This design was run with modified .lib files in place of the original ASAP7 PDK's. Gate delays, capacitances and power were changed (see the excerpt below), so these are not the results of the original ASAP7. The PDK's .lef, .gds and wire RC files are unchanged.

## src/rtl/sumador_cla_serie.sv

```systemverilog
// sumador_cla_serie: serial add/sub, one 4-bit lookahead group per clock; define SUMADOR_OVF_EN to add the ovf output.
module sumador_cla_serie #(
  parameter int WIDTH = 16
) (
  input  logic             clk,
  input  logic             rst_n,
  input  logic             start,
  input  logic [WIDTH-1:0] A,
  input  logic [WIDTH-1:0] B,
  input  logic             Ci,
  input  logic             sub,
  output logic             busy,
  output logic             done,
  output logic [WIDTH-1:0] S,
  output logic             Co
`ifdef SUMADOR_OVF_EN
  ,
  output logic             ovf
`endif
);
  localparam int NG = WIDTH / 4;
  localparam int IW = NG > 1 ? $clog2(NG) : 1;
  typedef enum logic [1:0] {IDLE, BUSY, DONE} state_t;
  state_t state, state_nx;
  logic [IW-1:0] idx;
  logic [WIDTH-1:0] op_a, op_b, res, res_nx;
  logic cr, last, accept;
  logic [3:0] ga, gb, p, g, sum;
  logic [4:0] c;
  always_comb begin
    ga = op_a[4*idx +: 4];
    gb = op_b[4*idx +: 4];
    p = ga ^ gb;
    g = ga & gb;
    c[0] = cr;
    c[1] = g[0] | (p[0] & cr);
    c[2] = g[1] | (p[1] & g[0]) | (p[1] & p[0] & cr);
    c[3] = g[2] | (p[2] & g[1]) | (p[2] & p[1] & g[0]) | (p[2] & p[1] & p[0] & cr);
    c[4] = g[3] | (p[3] & g[2]) | (p[3] & p[2] & g[1]) | (p[3] & p[2] & p[1] & g[0])
         | (p[3] & p[2] & p[1] & p[0] & cr);
    sum = p ^ c[3:0];
    res_nx = res;
    res_nx[4*idx +: 4] = sum;
    last = idx == IW'(NG - 1);
    accept = start && state != BUSY;
    state_nx = state == BUSY ? (last ? DONE : BUSY) : (start ? BUSY : IDLE);
  end
  assign busy = state == BUSY;
  assign done = state == DONE;
  always_ff @(posedge clk or negedge rst_n) begin
    if (!rst_n) begin
      state <= IDLE;
      idx   <= '0;
      cr    <= 1'b0;
      op_a  <= '0;
      op_b  <= '0;
      res   <= '0;
      S     <= '0;
      Co    <= 1'b0;
`ifdef SUMADOR_OVF_EN
      ovf   <= 1'b0;
`endif
    end else begin
      state <= state_nx;
      if (accept) begin
        op_a <= A;
        op_b <= B ^ {WIDTH{sub}};
        cr   <= Ci ^ sub;
        idx  <= '0;
      end else if (state == BUSY) begin
        res <= res_nx;
        cr  <= c[4];
        idx <= idx + IW'(1);
        if (last) begin
          S  <= res_nx;
          Co <= c[4];
`ifdef SUMADOR_OVF_EN
          ovf <= c[3] ^ c[4];
`endif
        end
      end
    end
  end
endmodule
```

## config.mk

```make
export PLATFORM = asap7
export DESIGN_NAME = sumador_cla_serie
export DESIGN_NICKNAME = d
export VERILOG_FILES = /design/src/rtl/sumador_cla_serie.sv
export SDC_FILE = /design/constraint.sdc
export NUM_CORES = 1
export LEC_CHECK = 0
export BC_NLDM_LIB_FILES = /design/modified/asap7sc7p5t_AO_RVT_FF_nldm_211120.lib /design/modified/asap7sc7p5t_INVBUF_RVT_FF_nldm_220122.lib /design/modified/asap7sc7p5t_OA_RVT_FF_nldm_211120.lib /design/modified/asap7sc7p5t_SIMPLE_RVT_FF_nldm_211120.lib /design/modified/asap7sc7p5t_SEQ_RVT_FF_nldm_220123.lib
export BUFFER_PORTS_ARGS = -buffer_cell BUFx2_ASAP7_75t_R
export CAP_MARGIN = 0
export CELL_PAD_IN_SITES_DETAIL_PLACEMENT = 0
export CELL_PAD_IN_SITES_GLOBAL_PLACEMENT = 1
export CORE_UTILIZATION = 40
export CORNER = BC
export DETAILED_ROUTE_END_ITERATION = 12
export PLACE_DENSITY = 0.77
export RECOVER_POWER = 50
export REMOVE_ABC_BUFFERS = 1
export SKIP_CTS_REPAIR_TIMING = 1
export SYNTH_ARGS = -nofsm -noshare
export SYNTH_HDL_FRONTEND = slang
export SYNTH_SLANG_ARGS = --single-unit
```

## constraint.sdc

```tcl
# times in ps, capacitances in fF
create_clock -name clk -period 660 [get_ports clk]
set_input_delay 0 -clock clk [delete_from_list [all_inputs] [get_ports clk]]
set_output_delay 0 -clock clk [all_outputs]
set_load 5 [all_outputs]
```

## asap7_excerpts/config.mk

```make
# From asap7/config.mk (excerpt)
# A value set with ?= is a default, which the design's own settings replace.
export DONT_USE_CELLS          = *x1p*_ASAP7* *xp*_ASAP7*
export DONT_USE_CELLS          += SDF* ICG*
export IO_PLACER_H             ?= M4
export IO_PLACER_V             ?= M5
export MIN_ROUTING_LAYER       ?= M2
export MIN_CLK_ROUTING_LAYER   ?= M4
export MAX_ROUTING_LAYER       ?= M7
```

## asap7_excerpts/tech.lef

```lef
# From asap7/lef/asap7_tech_1x_201209.lef (excerpt)
LAYER M2
  TYPE ROUTING ;
  DIRECTION HORIZONTAL ;
  WIDTH 0.018 ;
  PITCH 0.045 0.036 ;
END M2
LAYER M3
  TYPE ROUTING ;
  DIRECTION VERTICAL ;
  PITCH 0.036 ;
  WIDTH 0.018 ;
END M3
LAYER M4
  TYPE ROUTING ;
  DIRECTION HORIZONTAL ;
  PITCH 0.048 ;
  WIDTH 0.024 ;
END M4
LAYER M5
  TYPE ROUTING ;
  DIRECTION VERTICAL ;
  PITCH 0.048 ;
  WIDTH 0.024 ;
END M5
LAYER M6
  TYPE ROUTING ;
  DIRECTION HORIZONTAL ;
  PITCH 0.064 ;
  WIDTH 0.032 ;
END M6
LAYER M7
  TYPE ROUTING ;
  DIRECTION VERTICAL ;
  PITCH 0.064 ;
  WIDTH 0.032 ;
  TYPE ROUTING ;
  DIRECTION VERTICAL ;
END M7
# From asap7/lef/asap7sc7p5t_28_R_1x_220121a.lef (excerpt)
SITE asap7sc7p5t
  CLASS CORE ;
  SIZE 0.054 BY 0.270 ;
END asap7sc7p5t
```

## asap7_excerpts/setRC.tcl

```tcl
# From asap7/setRC.tcl (excerpt)
# kohm/um and fF/um, for estimates until the routed wires are extracted.
set_layer_rc -layer M2 -resistance 4.62311E-02 -capacitance 1.84542E-01
set_layer_rc -layer M3 -resistance 3.63251E-02 -capacitance 1.53955E-01
set_layer_rc -layer M4 -resistance 2.03083E-02 -capacitance 1.89434E-01
set_layer_rc -layer M5 -resistance 1.93005E-02 -capacitance 1.71593E-01
set_layer_rc -layer M6 -resistance 1.18619E-02 -capacitance 1.76146E-01
set_layer_rc -layer M7 -resistance 1.25311E-02 -capacitance 1.47030E-01
set_wire_rc -signal -resistance 3.23151E-02 -capacitance 1.73323E-01
set_wire_rc -clock -resistance 5.13971E-02 -capacitance 1.44549E-01
```

## asap7_excerpts/modified/cells.lib

```liberty
/* modified .lib (not the original values) */
/* An excerpt, not the whole library; the values are the modified ones that the flow read. Cells:
   for some kinds of gate, the type with the most total area after synthesis (run 1). Some cells of
   the worst setup path after synthesis (run 1) are included. Some of that path's arcs have their
   delay table, with only the index points near the path's slews and loads. Of an arc's conditions,
   only those that set its delay on the path are kept. Further tables are examples, with their first
   few index points only. All files have the units and conditions of the first. Other cells,
   attributes and tables are omitted. */
/* /design/modified/asap7sc7p5t_AO_RVT_FF_nldm_211120.lib (modified) */
library (asap7sc7p5t_AO_RVT_FF_nldm_211120) {
  delay_model : table_lookup;
  capacitive_load_unit (1,ff);
  leakage_power_unit : "1pW";
  time_unit : "1ps";
  voltage_unit : "1V";
  nom_voltage : 0.77;
  lu_table_template (delay_template_7x7_x1) {
    variable_1 : input_net_transition;
    variable_2 : total_output_net_capacitance;
  }
  cell (AO21x1_ASAP7_75t_R) {
    area : 0.08748;
    leakage_power () {
      value : 76.274;
    }
    pin (Y) {
      direction : output;
      function : "(A1 * A2) + (B)";
      timing () {
        related_pin : "B";
        timing_sense : positive_unate;
        timing_type : combinational;
        when : "(!A1 * A2)";
        cell_fall (delay_template_7x7_x1) {
          index_1 ("5, 10, 20");
          index_2 ("0.72, 1.44");
          values ( \
            "12.4383, 14.2502", \
            "13.3636, 15.1769", \
            "15.0971, 16.9284" \
          );
        }
      }
    }
    pin (A1) {
      direction : input;
      capacitance : 0.613808;
    }
    pin (A2) {
      direction : input;
      capacitance : 0.627831;
    }
    pin (B) {
      direction : input;
      capacitance : 0.628118;
    }
  }
}
/* /design/modified/asap7sc7p5t_INVBUF_RVT_FF_nldm_220122.lib (modified) */
library (asap7sc7p5t_INVBUF_RVT_FF_nldm_211120) {
  lu_table_template (delay_template_7x7_x1) {
    variable_1 : input_net_transition;
    variable_2 : total_output_net_capacitance;
  }
  cell (BUFx12f_ASAP7_75t_R) {
    area : 0.26244;
    pin (Y) {
      direction : output;
      function : "A";
      timing () {
        related_pin : "A";
        timing_sense : positive_unate;
        timing_type : combinational;
        cell_rise (delay_template_7x7_x1) {
          index_1 ("10, 20, 40");
          index_2 ("5.76, 11.52, 23.04");
          values ( \
            "15.4165, 17.5687, 21.2947", \
            "18.3028, 20.4798, 24.2216", \
            "22.2584, 24.4716, 28.2765" \
          );
        }
      }
    }
    pin (A) {
      direction : input;
      capacitance : 2.73184;
    }
  }
  cell (BUFx2_ASAP7_75t_R) {
    area : 0.0729;
    leakage_power () {
      value : 69.5829;
    }
    pin (Y) {
      direction : output;
      function : "A";
    }
    pin (A) {
      direction : input;
      capacitance : 0.605894;
    }
  }
  cell (INVx1_ASAP7_75t_R) {
    area : 0.04374;
    leakage_power () {
      value : 26.4191;
    }
    pin (Y) {
      direction : output;
      function : "!A";
      timing () {
        related_pin : "A";
        timing_sense : negative_unate;
        timing_type : combinational;
        cell_rise (delay_template_7x7_x1) {
          index_1 ("5, 10");
          index_2 ("0.72, 1.44");
          values ( \
            "6.74396, 9.30826", \
            "8.66312, 11.4919" \
          );
        }
      }
    }
    pin (A) {
      direction : input;
      capacitance : 0.731576;
    }
  }
}
/* /design/modified/asap7sc7p5t_OA_RVT_FF_nldm_211120.lib (modified) */
library (asap7sc7p5t_OA_RVT_FF_nldm_211120) {
  lu_table_template (delay_template_7x7_x1) {
    variable_1 : input_net_transition;
    variable_2 : total_output_net_capacitance;
  }
  power_lut_template (power_template_7x7_x1) {
    variable_1 : input_transition_time;
    variable_2 : total_output_net_capacitance;
  }
  cell (OA21x2_ASAP7_75t_R) {
    area : 0.10206;
    leakage_power () {
      value : 126.681;
    }
    pin (Y) {
      direction : output;
      function : "(A1 * B) + (A2 * B)";
      internal_power () {
        related_pin : "B";
        when : "(!A1 * A2)";
        rise_power (power_template_7x7_x1) {
          index_1 ("5, 10");
          index_2 ("1.44, 2.88, 5.76");
          values ( \
            "0.318384, 0.333118, 0.349537", \
            "0.309732, 0.323489, 0.34078" \
          );
        }
      }
    }
    pin (A1) {
      direction : input;
      capacitance : 0.785313;
    }
    pin (A2) {
      direction : input;
      capacitance : 0.823582;
    }
    pin (B) {
      direction : input;
      capacitance : 0.808128;
    }
  }
  cell (OAI21x1_ASAP7_75t_R) {
    area : 0.11664;
    pin (Y) {
      direction : output;
      function : "(!A1 * !A2) + (!B)";
      timing () {
        related_pin : "B";
        timing_sense : negative_unate;
        timing_type : combinational;
        when : "(!A1 * A2)";
        cell_fall (delay_template_7x7_x1) {
          index_1 ("10, 20, 40, 80");
          index_2 ("0.72, 1.44");
          values ( \
            "5.44888, 6.55708", \
            "6.76896, 8.21723", \
            "8.47364, 10.3644", \
            "10.6371, 12.9992" \
          );
        }
      }
    }
    pin (A1) {
      direction : input;
      capacitance : 1.5738;
    }
    pin (A2) {
      direction : input;
      capacitance : 1.37023;
    }
    pin (B) {
      direction : input;
      capacitance : 1.75119;
    }
  }
}
/* /design/modified/asap7sc7p5t_SIMPLE_RVT_FF_nldm_211120.lib (modified) */
library (asap7sc7p5t_SIMPLE_RVT_FF_nldm_250407) {
  lu_table_template (delay_template_7x7) {
    variable_1 : input_net_transition;
    variable_2 : total_output_net_capacitance;
  }
  power_lut_template (power_template_7x7) {
    variable_1 : input_transition_time;
    variable_2 : total_output_net_capacitance;
  }
  cell (AND3x1_ASAP7_75t_R) {
    area : 0.08748;
    cell_leakage_power : 56.0996;
    leakage_power () {
      value : 56.0996;
    }
    pin (Y) {
      direction : output;
      function : "(A * B * C)";
      timing () {
        related_pin : "A";
        timing_sense : positive_unate;
        timing_type : combinational;
        cell_rise (delay_template_7x7) {
          index_1 ("5, 10, 20");
          index_2 ("0.72, 1.44");
          values ( \
            "17.4775, 20.318", \
            "18.8708, 21.6956", \
            "21.6328, 24.4724" \
          );
        }
      }
    }
    pin (A) {
      direction : input;
      capacitance : 0.881985;
    }
    pin (B) {
      direction : input;
      capacitance : 0.826803;
    }
    pin (C) {
      direction : input;
      capacitance : 0.871313;
    }
  }
  cell (FAx1_ASAP7_75t_R) {
    area : 0.20412;
    cell_leakage_power : 194.876;
    leakage_power () {
      value : 194.876;
    }
    pin (CON) {
      direction : output;
      function : "(!A * !B) + (!A * !CI) + (!B * !CI)";
    }
    pin (SN) {
      direction : output;
      function : "(A * B * !CI) + (A * !B * CI) + (!A * B * CI) + (!A * !B * !CI)";
      timing () {
        related_pin : "CI";
        timing_sense : non_unate;
        timing_type : combinational;
        cell_fall (delay_template_7x7) {
          index_1 ("40, 80");
          index_2 ("2.88, 5.76");
          values ( \
            "66.7073, 104.155", \
            "78.4401, 117.278" \
          );
        }
      }
    }
    pin (A) {
      direction : input;
      capacitance : 2.28847;
    }
    pin (B) {
      direction : input;
      capacitance : 2.51102;
    }
    pin (CI) {
      direction : input;
      capacitance : 1.84944;
    }
  }
  cell (NAND2x1_ASAP7_75t_R) {
    area : 0.08748;
    cell_leakage_power : 62.0694;
    leakage_power () {
      value : 62.0694;
    }
    pin (Y) {
      direction : output;
      function : "(!A) + (!B)";
      timing () {
        related_pin : "A";
        timing_sense : negative_unate;
        timing_type : combinational;
        cell_rise (delay_template_7x7) {
          index_1 ("40, 80, 160");
          index_2 ("1.44, 2.88, 5.76");
          values ( \
            "16.6367, 21.1477, 28.4665", \
            "22.6671, 28.6085, 38.1789", \
            "31.6942, 39.5162, 52.0425" \
          );
        }
      }
      internal_power () {
        related_pin : "B";
        rise_power (power_template_7x7) {
          index_1 ("5, 10, 20");
          index_2 ("0.72, 1.44, 2.88");
          values ( \
            "0.269352, 0.294488, 0.317488", \
            "0.245665, 0.267473, 0.29284", \
            "0.237291, 0.250337, 0.267841" \
          );
        }
      }
    }
    pin (A) {
      direction : input;
      capacitance : 1.52136;
    }
    pin (B) {
      direction : input;
      capacitance : 1.52358;
    }
  }
  cell (NOR2x1_ASAP7_75t_R) {
    area : 0.08748;
    cell_leakage_power : 39.4507;
    leakage_power () {
      value : 39.4507;
    }
    pin (Y) {
      direction : output;
      function : "(!A * !B)";
      timing () {
        related_pin : "B";
        timing_sense : negative_unate;
        timing_type : combinational;
        cell_fall (delay_template_7x7) {
          index_1 ("20, 40, 80");
          index_2 ("0.72, 1.44");
          values ( \
            "11.4534, 14.8545", \
            "14.4511, 18.872", \
            "18.4167, 24.2332" \
          );
        }
      }
    }
    pin (A) {
      direction : input;
      capacitance : 1.41627;
    }
    pin (B) {
      direction : input;
      capacitance : 1.43545;
    }
  }
  cell (OR3x1_ASAP7_75t_R) {
    area : 0.08748;
    cell_leakage_power : 64.798;
    leakage_power () {
      value : 64.798;
    }
    pin (Y) {
      direction : output;
      function : "(A) + (B) + (C)";
      timing () {
        related_pin : "A";
        timing_sense : positive_unate;
        timing_type : combinational;
        cell_rise (delay_template_7x7) {
          index_1 ("5, 10, 20");
          index_2 ("0.72, 1.44, 2.88");
          values ( \
            "7.28944, 8.80825, 11.655", \
            "8.31631, 9.83704, 12.6893", \
            "9.71893, 11.2616, 14.1529" \
          );
        }
      }
    }
    pin (A) {
      direction : input;
      capacitance : 0.745212;
    }
    pin (B) {
      direction : input;
      capacitance : 0.699033;
    }
    pin (C) {
      direction : input;
      capacitance : 0.736746;
    }
  }
  cell (TIEHIx1_ASAP7_75t_R) {
    area : 0.04374;
    cell_leakage_power : 0.752416;
    leakage_power () {
      value : 0.752416;
    }
    pin (H) {
      direction : output;
      function : "1";
    }
  }
  cell (XOR2x2_ASAP7_75t_R) {
    area : 0.16038;
    cell_leakage_power : 197.15;
    leakage_power () {
      value : 197.15;
    }
    pin (Y) {
      direction : output;
      function : "(A * !B) + (!A * B)";
      timing () {
        related_pin : "A";
        timing_sense : non_unate;
        timing_type : combinational;
        cell_rise (delay_template_7x7) {
          index_1 ("5, 10, 20");
          index_2 ("1.44, 2.88");
          values ( \
            "18.542, 20.6172", \
            "19.7198, 21.7983", \
            "21.7682, 23.8484" \
          );
        }
      }
    }
    pin (A) {
      direction : input;
      capacitance : 1.24478;
    }
    pin (B) {
      direction : input;
      capacitance : 1.35217;
    }
  }
}
/* /design/modified/asap7sc7p5t_SEQ_RVT_FF_nldm_220123.lib (modified) */
library (asap7sc7p5t_SEQ_RVT_FF_nldm_220123) {
  lu_table_template (delay_template_7x7) {
    variable_1 : input_net_transition;
    variable_2 : total_output_net_capacitance;
  }
  power_lut_template (passive_power_template_7x1) {
    variable_1 : input_transition_time;
  }
  cell (DFFASRHQNx1_ASAP7_75t_R) {
    area : 0.37908;
    leakage_power () {
      value : 284.1;
    }
    pin (QN) {
      direction : output;
      function : "IQN";
      timing () {
        related_pin : "CLK";
        timing_sense : non_unate;
        timing_type : rising_edge;
        cell_rise (delay_template_7x7) {
          index_1 ("5, 10");
          index_2 ("1.44, 2.88, 5.76");
          values ( \
            "28.3331, 32.4138, 39.1884", \
            "29.4007, 33.4834, 40.2566" \
          );
        }
      }
    }
    pin (CLK) {
      direction : input;
      capacitance : 0.518247;
      internal_power () {
        when : "(!D * !RESETN * !SETN * !QN)";
        rise_power (passive_power_template_7x1) {
          index_1 ("5, 10, 20");
          values ( \
            "0.364605, 0.359329, 0.354219" \
          );
        }
      }
    }
    pin (D) {
      direction : input;
      capacitance : 0.642132;
    }
    pin (RESETN) {
      direction : input;
      capacitance : 0.826996;
    }
    pin (SETN) {
      direction : input;
      capacitance : 1.19939;
    }
    ff (IQN,IQNN) {
      clear : "!SETN";
      clocked_on : "CLK";
      next_state : "!D";
      preset : "!RESETN";
    }
  }
}
```

Results with the modified .lib:
Use of the excerpt's cells after synthesis (run 1)

Cells by type:

| cell type        | number | area of all instances (sq um) |
|---|---|---|
| DFFASRHQNx1      | 66     | 25.019 |
| NAND2x1          | 53     | 4.636 |
| OA21x2           | 38     | 3.878 |
| AO21x1           | 33     | 2.887 |
| XOR2x2           | 16     | 2.566 |
| INVx1            | 40     | 1.750 |
| NOR2x1           | 18     | 1.575 |
| BUFx2            | 14     | 1.021 |
| AND3x1           | 10     | 0.875 |
| BUFx12f          | 2      | 0.525 |
| OR3x1            | 6      | 0.525 |
| FAx1             | 2      | 0.408 |
| OAI21x1          | 2      | 0.233 |
| TIEHIx1          | 1      | 0.044 |
| other types (16) | 47     | 5.817 |
| all cells        | 348    | 51.759 |

Worst setup path after synthesis (run 1), arc by arc

Ideal clock, no wire load.

Kind: register to register
Launch clock arrival: 0.0 ps

Arc by arc:

| cell type   | timing arc | transitions  | input slew (ps) | fanout | load (fF) | arc delay (ps) | output arrival (ps) |
|---|---|---|---|---|---|---|---|
| DFFASRHQNx1 | CLK to QN  | rise to rise | 0.0             | 2      | 3.46      | 32.7           | 32.7 |
| BUFx12f     | A to Y     | rise to rise | 21.5            | 10     | 16.42     | 22.4           | 55.1 |
| BUFx12f     | A to Y     | rise to rise | 15.7            | 10     | 7.16      | 17.6           | 72.7 |
| BUFx2       | A to Y     | rise to rise | 9.3             | 10     | 10.88     | 31.9           | 104.6 |
| NOR2x1      | B to Y     | rise to fall | 40.6            | 1      | 0.63      | 13.9           | 118.5 |
| AO21x1      | B to Y     | fall to fall | 15.9            | 1      | 0.63      | 14.1           | 132.7 |
| AO21x1      | A2 to Y    | fall to fall | 6.2             | 1      | 2.51      | 15.6           | 148.3 |
| FAx1        | B to CON   | fall to rise | 13.1            | 2      | 2.58      | 28.2           | 176.5 |
| FAx1        | CI to SN   | rise to fall | 47.1            | 4      | 3.65      | 78.9           | 255.3 |
| NAND2x1     | A to Y     | fall to rise | 63.0            | 1      | 1.75      | 21.3           | 276.6 |
| OAI21x1     | B to Y     | rise to fall | 23.5            | 1      | 0.64      | 6.9            | 283.5 |

Arrival time: 283.5 ps
Data required time: 656.0 ps
Path slack: 372.6 ps

Results with the modified .lib:
==> metrics.txt, run 1 <==
syn_area_per_cell=0.149 um^2; Pwr Density=17900 nW/um^2; Worst-path clk slew=19 ps; Hold Path Class=in2reg; Rows=41; hold path endpoint=op_a[9]; Area Overhead vs Synth=30.8%; Starting Density=41.2%; reg-to-reg startpoint=idx[0]; Die W=13.4 um; Antenna Cells=0; Netlist cell types=30; WP data required=710 ps; Final setup viols=0; I/O pin total=56; Cell Area, Synth=51.8 um^2; switching part of the total power=38.6%; vias in the first global route=2988; grt ovf=0; final worst path period share=50.1%; Vias=3666; Worst-Skew Late Latency=55 ps; Worst Skew=3.80 ps; Int Pwr=745 uW; WL M2=370 um; #FFs+latches synth=66; total core area=126 um^2; Reg power frac=30.5%; drt total wl=955 um; port buffer count=55; Cell Count, Final, Fillers Out=642; Nets=594; DRT Pass-1 Iters=3; yosys warns=1; Buf+Inv Stages, Crit Path=0; Chip Height=13.4 um; reg2reg end=S[13]; total CTS buffers=9; most common library cell in the layout ignoring fill and taps=BUFx2; H-tree Lvls=3; Mapped Cells=348; Hold Violations, Final=0; first-pass GRT wire length=1.42 mm; fraction of layout cells with a size suffix above 1=46.3%; GRT Total Usage=6.24%; clock root cell=BUFx4; actual slew at the worst max-slew pin=267 ps; wire per inst=1.49 um; worst-path fanout max=38; status=finished, final reports clean; post-synthesis sequential area ratio=48.3%; Max Buffers Root-to-Sink=2; HP Start=A[9]; DR WL M4=71 um; f_max=3020 MHz; Critical Path Sink Type=flip-flop; DP Wirelength=632 um; vias per cell=5.71; Slowest-stage cell, CP=DFFASRHQNx1; Gate power share=57.9%; clock power share=11.6%; GPL Wtd Cong=0.563; CP delay by family, top=adder cells; placed cell count=528; leak pwr=0.0356 uW; max-slew violations=0; r2r setup slk=329 ps; commonest non-fill, non-tap cells in the layout=BUFx2 (153), DFFASRHQNx1 (66), TIEHIx1 (66); switching pwr=468 uW; clock sinks=66; maximum vdd ir drop=3.36 mV; CP Data Arrival Time=381 ps; WL M3=474 um; Rel. slew slack=16.6%; setup_tns=0 ps; critical path class=reg2reg; Worst Setup Start Kind=flip-flop; die area=179 um^2; R2R cell count=7; slowest stage delay, CP=108 ps; max_cap viols=0; drc violations=0; Tmin final=331 ps; Hold Path Cell Cnt=5; CTS tree=done; worst-path cell chain=NOR2x1 -> AO21x1 -> AO21x1 -> FAx1 -> FAx1 -> NAND2x1 -> OAI21x1; pin count of the biggest net entering global routing=67; Routed Antenna Nets=0; RSZ-0062 raised after global routing=no; starting DRC count in detailed routing=93
-- logic make-up (layout without fill, tap and decap cells) --
kind of cell               count (synthesis)  in the layout  synth area share, %
adders and majority gates                  2              2                0.789
xor gates and xnor gates                  20             20                 6.20
and+or+nand+nor                           98             98                 17.1
AOI/OAI and AO/OA                         96             96                 19.5
other                                      1             66               0.0845
buffers and inverters                     65            212                 7.97
DFF                                       66             66                 48.3
-- synthesized netlist by cell type --
cell type	count	area share, %
AND2x2	4	0.68
NOR2x1	18	3.0
OA21x2	38	7.5
OR4x1	2	0.39
INVx3	1	0.14
BUFx2	14	2.0
FAx1	2	0.79
BUFx3	4	0.68
OAI21x1	2	0.45
AO21x1	33	5.6
AO221x1	1	0.28
OA31x2	4	1.7
INVx2	1	0.11
XNOR2x2	4	1.2
NAND2x1	53	9.0
BUFx12f	2	1.0
AND4x2	1	0.23
BUFx4f	1	0.23
DFFASRHQNx1	66	48
NOR3x2	1	0.56
INVx4	1	0.17
OR2x2	3	0.51
OA211x2	16	3.6
BUFx6f	1	0.28
OR3x1	6	1.0
AOI21x1	2	0.45
TIEHIx1	1	0.085
AND3x1	10	1.7
INVx1	40	3.4
XOR2x2	16	5.0
-- routing by layer --
| metal | global-route usage [%] | up-vias | share of wire, % |
|---|---|---|---|
| M2 | 14.2 | 2006 | 39 |
| M4 | 2.70 | 34 | 7.4 |
| M5 | 2.38 | 0 | 4.0 |
| M1 | - | 1465 | - |
| M3 | 11.6 | 161 | 50 |
| M6 | 0 | 0 | 0 |
| M7 | 0 | - | 0 |
-- sequential cells by signal, summed over array words and instances, names as in the netlist --
signal and count:
Co 1, S 16, cr 1, idx 2
op_a 16, op_b 16, res 12, state 2
-- worst max path at each step --
stage / startpoint / endpoint / slack (ps) / cells after the start
floorplan: idx[0] / S[13] / 360 / 7
CTS: idx[0] / S[13] / 335 / 7
global route: idx[0] / S[13] / 315 / 7
detailed placement: idx[0] / S[13] / 339 / 7
global placement: idx[0] / S[13] / 343 / 7
finish: idx[0] / S[13] / 329 / 7
-- layout make-up --
class                   instances  area (um^2)
fillers                       705         57.8
flip-flops and latches         66         25.0
multi-input cells             216         22.6
repair buffers                153         11.2
tie cells                      66         2.89
well taps                      82         2.39
inverters                      43         1.97
clock buffers                  11         1.41
clock inverters                 5        0.292
-- worst min-delay path, delay by kind of cell --
family | cells | cell delay [ps]
AOI/OAI and AO/OA | 1 | 11
buffers and inverters | 4 | 54
-- power by group through the flow --
stage	Clock, uW	Combinational, uW	Sequential [uW]
final	141	703	370
after floorplan	0	577	367
after detailed placement	0	664	376
after global placement	0	659	375
after global routing	147	730	375
after CTS	142	665	371
-- through the flow --
| stage | area, um^2 | util (%) | hold WS [ps] | power (uW) | worst slack, ps |
|---|---|---|---|---|---|
| global route | 67.7 | 53.9 | 0.673 | 1250 | 315 |
| CTS | 60.6 | 48.2 | -41.4 | 1180 | 335 |
| detailed placement | 58.8 | 46.9 | 17.2 | 1040 | 339 |
| global placement | 58.8 | 46.9 | 17.2 | 1030 | 343 |
| floorplan | 52.4 | - | -11.8 | 944 | 360 |
| finish | 67.7 | 53.9 | 1.74 | 1210 | 329 |
Power figures use the tool's default switching activity.
==> inputs of run 2 (changes only) <==
Settings changed: ABC_AREA set to 1, PLACE_DENSITY 0.77 to 0.79.
Clock period 660 ps to 276 ps, I/O delays scaled along.
Results with the modified .lib:
==> run 2 against run 1 <==
Net effect: the run now ends with negative setup slack unresolved; hold slack improved by 0.22 ps; global-route usage increased by 0.41 points; clock-buffer cell count up 2; synthesized cell count grew 4.9%; register-to-register slack worse by 330 ps; via count is 8.7% higher; first-iteration DRC count fell by 38%; wire length rose by 6.5%; combinational power grew to 2.9 times the previous value; critical path type unchanged; largest cell class unchanged; largest power group unchanged.
==> metrics.txt, run 2 <==
status=finished with violations; violated checks=negative setup slack; vias in the first global route=3343 (+12%); Fillers=708 (+0.43%); placed cell count=572 (+8.3%); Die W=13.6 um (+1.9%); Top FF cell, synth=DFFASRHQNx1; min setup slack post-route=-3.30 ps (-332 ps); Area Overhead vs Synth=36.4%; Chip Height=13.6 um (+1.9%); total CTS buffers=9 (unchanged); post-place setup slack=-6.08 ps (-345 ps); Final Core Density=56.3% (+2.4 points); critical path class=reg2reg; max-slew violations=0 (unchanged); Critical Path Sink Type=flip-flop; Cell Area, Synth=54.1 um^2 (+4.5%); Worst Setup Start Kind=flip-flop; Max Buffers Root-to-Sink=2 (unchanged); cell with the most instances after synthesis=DFFASRHQNx1; r2r setup slk=-3 ps (-332 ps); grt ovf=0 (unchanged); f_max=3580 MHz (+18%); Multi-input gate area=24.4 um^2 (+8.0%); CTS tree=done; drc violations=0 (unchanged); maximum vdd ir drop=11.7 mV (+250%); vias per cell=5.64 (-1.3%); CP delay by family, top=adder cells; Cell Count, Final, Fillers Out=707 (+10%); Nets=657 (+11%); CP Data Arrival Time=324 ps (-57 ps); GPL Wtd Cong=0.573 (+1.8%); worst hold margin=1.96 ps (+0.225 ps); WP data required=320 ps (-390 ps); clock root cell=BUFx4; #FFs+latches synth=66 (unchanged); Routed Antenna Nets=0 (unchanged); most common library cell in the layout ignoring fill and taps=BUFx2; DP Wirelength=727 um (+15%); Worst Skew=3.78 ps (-0.0192 ps); Rel. slew slack=59.7% (+43 points); Buf+Inv Stages, Crit Path=2 (+2); DRT Pass-1 Iters=3 (unchanged); H-tree Lvls=3 (unchanged); first-pass GRT wire length=1.55 mm (+9.3%); Hold Path Class=in2reg; Pwr Density=43700 nW/um^2 (+140%); commonest non-fill, non-tap cells in the layout=BUFx2 (173), DFFASRHQNx1 (66), TIEHIx1 (66); biggest regs=S (16), op_a (16), op_b (16); DR WL M4=87 um (+23%); fraction of layout cells with a size suffix above 1=44.1% (-2.1 points); GRT Total Usage=6.65% (+0.41 points); post-synth top area share=46.2% (-2.1 points); Yosys top cell by area=DFFASRHQNx1; clock sinks=66 (unchanged); leak pwr=0.0376 uW (+5.6%); final worst path period share=101% (+51 points); Synth area leaders=DFFASRHQNx1 (46%), AO21x1 (10%), NOR2x1 (7.0%); actual slew at the worst max-slew pin=129 ps (-138 ps); yosys warns=1 (unchanged); Vias=3985 (+8.7%); Hold Violations, Final=0 (unchanged); wire per inst=1.44 um (-3.3%); die area=186 um^2 (+3.8%); total core area=131 um^2 (+4.4%); slowest stage delay, CP=48 ps (-60 ps); Worst-Skew Late Latency=55 ps (about the same); port buffer count=55 (unchanged); I/O pin total=56 (unchanged); WL M2=391 um (+5.7%); WL M3=507 um (+7.0%); worst-path fanout max=4 (-89%); drt total wl=1.02 mm (+6.5%); Final setup viols=1 (+1); register area=25.0 um^2 (unchanged); post-synthesis sequential area ratio=46.2% (-2.1 points); worst-path cell chain=BUFx6f -> NAND2x1 -> OAI22x1 -> AO221x1 -> FAx1 -> FAx1 -> BUFx3 -> NOR2x1 -> AO21x2 -> NOR2x1 -> AO21x1; Slowest-stage cell, CP=FAx1; Commonest cells post-synth=DFFASRHQNx1 (66), AO21x1 (64), NOR2x1 (43); Tmin final=279 ps (-51.6 ps); syn_area_per_cell=0.148 um^2 (-0.33%); Post-synth ARST share=100% (unchanged); Rows=42 (+2.4%); Starting Density=41.3% (+0.057 points); starting DRC count in detailed routing=58 (-38%); Netlist cell types=29 (-3.3%); Antenna Cells=0 (unchanged); Mapped Cells=365 (+4.9%); max_cap viols=0 (unchanged); Worst-path clk slew=19 ps (about the same); RSZ-0062 raised after global routing=yes; pin count of the biggest net entering global routing=35 (-48%)
run 2: changes by cell type in the layout (fill, tap and decap cells not counted), moves of 8 or more:
| cell | previous run | this run |
|---|---|---|
| OAI22x1 | 0 | 8 |
| BUFx3 | 0 | 22 |
| AOI21x1 | 2 | 11 |
| OAI21x1 | 2 | 26 |
| OA211x2 | 16 | 0 |
| BUFx2 | 153 | 173 |
| OR2x2 | 3 | 14 |
| AO21x1 | 33 | 61 |
| NOR2x1 | 18 | 42 |
| AND3x1 | 10 | 1 |
| OA21x2 | 38 | 7 |
| NAND2x1 | 53 | 26 |
run 2: power by group:
| group | internal, uW | switching (uW) |
|---|---|---|
| logic | 1010 | 1000 |
| registers | 677 | 147 |
| clock network | 250 | 137 |
| total | 1940 | 1280 |
run 2: final timing paths:
check / start / endpoint / cells past startpoint
worst max-delay path: idx[0] / S[1] / 11
worst min-delay path: B[5] / op_b[5] / 5
worst max register to register: idx[0] / S[1] / 11
worst min register to register: S[10] / S[10] / 2
max in group asynchronous: rst_n / S[13] / 5
min in group asynchronous: rst_n / op_a[0] / 4
run 2: cell type report:
class	instances	share of cell area, %
multi-input cells	235	33.0
flip-flops and latches	66	33.9
well taps	84	3.32
repair buffers	199	20.5
clock buffers	13	2.39
inverters	41	2.71
tie cells	66	3.91
clock inverters	3	0.277
run 2: worst reg2reg max path: stages (launching register included):
cell and delay [ps]:
DFFASRHQNx1 39, BUFx6f 23, NAND2x1 18, OAI22x1 8, AO221x1 23, FAx1 32
FAx1 48, BUFx3 23, NOR2x1 12, AO21x2 19, NOR2x1 11, AO21x1 12
run 2: routing by layer:
layer  vias to the layer above  GRT usage, %  part of all wire (%)
M7                           -             0                     0
M6                           0             0                     0
M5                           0          2.70                   2.9
M4                          32          2.62                   8.6
M3                         182          12.4                    50
M2                        2164          15.1                    38
M1                        1607             -                     -
run 2: cells by family after synthesis:
family	Yosys count	synth area share, %
AOI/OAI and AO/OA	120	22.8
and+or+nand+nor	93	15.4
DFF	66	46.2
buffers and inverters	63	8.81
xor gates and xnor gates	20	5.93
adders and majority gates	2	0.755
other	1	0.0808
run 2: through the flow:
step	setup TNS, ps	instance area (um^2)	power, uW
finish	-3.30	73.8	3220
global route	-35.1	73.8	3320
CTS	-27.4	65.1	3050
detailed placement	-13.7	63.1	2670
global placement	0	63.1	2650
floorplan	-5976	54.2	2300
==> inputs of run 3 (changes only) <==
==> constraint.sdc (replaced) <==
# times in ps, capacitances in fF
create_clock -name clk -period 276 [get_ports clk]
set_input_delay 13.8 -clock clk [delete_from_list [all_inputs] [get_ports clk]]
set_output_delay 13.8 -clock clk [all_outputs]
set_load 5 [all_outputs]
Results with the modified .lib:
==> run 3 against run 2 <==
Net effect: the run still ends with negative setup slack unresolved; register-to-register slack worse by 2 ps; clock skew shrank 0.39 ps; die area did not move; sequential power about the same; non-clock buffer count fell by 38; cell area down 4.2%; clock-buffer cell count grew 1; critical path depth is the same; total power shrank 3.2%.
==> metrics.txt, run 3 (synthesis results as in run 2) <==
Routed Antenna Nets=0 (unchanged); Starting Density=41.3% (unchanged); min setup slack post-route=-5.20 ps (-1.90 ps); placed cell count=571 (-0.17%); GPL Wtd Cong=0.573 (about the same); drt total wl=1.01 mm (-0.39%); vias in the first global route=3438 (+2.8%); max_cap viols=0 (unchanged); Hold Path Class=in2reg; Die W=13.6 um (unchanged); commonest non-fill, non-tap cells in the layout=BUFx2 (137), DFFASRHQNx1 (66), TIEHIx1 (66); drc violations=0 (unchanged); Global Route M3 Usage=12.8% (+0.35 points); CP Data Arrival Time=325 ps (about the same); Cell Count, Final, Fillers Out=669 (-5.4%); port buffer count=55 (unchanged); Nets=619 (-5.8%); clock sinks=66 (unchanged); Tmin final=281 ps (+1.90 ps); RSZ-0062 raised after global routing=yes; CP dominant cell by count=FAx1; clock root cell=BUFx4; leak pwr=0.0360 uW (-4.3%); Antenna Cells=0 (unchanged); Slowest-stage cell, CP=FAx1; CTS tree=done; biggest regs=S (16), op_a (16), op_b (16); critical path class=reg2reg; Rows=42 (unchanged); Critical Path Sink Type=flip-flop; maximum vdd ir drop=10.1 mV (-14%); Area Overhead vs Synth=30.7%; Vias=3857 (-3.2%); first-pass GRT wire length=1.58 mm (+1.6%); Max Buffers Root-to-Sink=2 (unchanged); pin count of the biggest net entering global routing=67 (+91%); DRT Pass-1 Iters=3 (unchanged); worst-path cell chain=INVx6 -> NAND2x2 -> INVx2 -> AO221x1 -> FAx1 -> FAx1 -> BUFx3 -> INVx1 -> AO21x2 -> NOR2x1 -> AO21x1; Worst Skew=3.39 ps (-0.388 ps); violated checks=negative setup slack; Worst-Skew Late Latency=54 ps (about the same); most common library cell in the layout ignoring fill and taps=BUFx2; Pwr Density=44100 nW/um^2 (+1.1%); Worst-path clk slew=19 ps (about the same); final worst path period share=102% (+0.69 points); busiest layer in global routing=M2; worst-path fanout max=4 (unchanged); H-tree Lvls=3 (unchanged); Final Total Pwr=3120 uW (-3.2%); GRT Total Usage=6.81% (+0.17 points); Worst Setup Start Kind=flip-flop; actual slew at the worst max-slew pin=265 ps (+136 ps); Chip Height=13.6 um (unchanged); grt ovf=0 (unchanged); slowest stage delay, CP=48 ps (about the same); vias per cell=5.77 (+2.3%); die area=186 um^2 (unchanged); DP Wirelength=721 um (-0.87%); Hold Violations, Final=0 (unchanged); wire per inst=1.51 um (+5.3%); WP data required=320 ps (about the same); f_max=3560 MHz (-0.68%); Rel. slew slack=17.3% (-42 points); max-slew violations=0 (unchanged); M4 GRT Util=2.19% (-0.44 points); M2 GRT Util=15.0% (-0.053 points); total core area=131 um^2 (unchanged); I/O pin total=56 (unchanged); status=finished with violations; placed cell areas=63.0 um^2 (-0.23%); total CTS buffers=9 (unchanged); cell area after layout=70.7 um^2 (-4.2%); fraction of layout cells with a size suffix above 1=40.2% (-4.0 points); starting DRC count in detailed routing=87 (+50%); Final setup viols=4 (+3)
==> run 3: final cells by class <==
| class | count | area (um^2) |
|---|---|---|
| tie | 66 | 2.89 |
| clock inverter | 2 | 0.117 |
| multi-input combinational | 235 | 24.4 |
| sequential | 66 | 25.0 |
| fill | 725 | 60.3 |
| inverter | 41 | 1.98 |
| tap | 84 | 2.45 |
| timing repair buffer | 161 | 12.3 |
| clock buffer | 14 | 1.59 |
==> run 3: critical path: cells and delay by family (launching register included) <==
kind,cells,cell delay [ps]
adder cells (fa/ha/maj),2,82
buffers and inverters,4,60
AO/OA/AOI/OAI,3,55
flip-flops,1,47
AND/OR/NAND/NOR,2,24
==> run 3: report_power, final <==
part | leakage (uW) | internal (uW) | total, uW | switching, uW
logic | 0.0237 | 964 | 1960 | 996
registers | 0.0113 | 679 | 826 | 147
clock network | 0.00104 | 210 | 335 | 125
total | 0.0360 | 1850 | 3120 | 1270
==> run 3: per-stage QoR <==
stage	setup slack (ps)	hold WS, ps	utilization (%)	TNS [ps]
after floorplan	-143	1.97	-	-5976
after global placement	1.05	30.8	48.1	0
after detailed placement	-5.69	30.9	48.1	-13.9
after CTS	-9.71	-28.4	49.4	-31.2
after global routing	-13.2	0.0973	53.9	-46.8
final	-5.20	3.65	53.9	-16.5
==> run 3: path summary, 6_finish.rpt <==
path | startpoint | end | slack (ps) | cells past startpoint
max | idx[1] | S[5] | -5 | 11
min | A[10] | op_a[10] | 4 | 4
min in group asynchronous | rst_n | op_b[2] | 49 | 3
max in group asynchronous | rst_n | res[9] | 175 | 3
max reg2reg | idx[1] | S[5] | -5 | 11
min reg2reg | S[10] | S[10] | 34 | 2
==> run 3: metal layers <==
| metal | vias to the layer above | routed length, um |
|---|---|---|
| M1 | 1530 | - |
| M2 | 2124 | 392 |
| M3 | 160 | 502 |
| M4 | 43 | 69 |
| M5 | 0 | 49 |
| M6 | 0 | 0 |
| M7 | - | 0 |
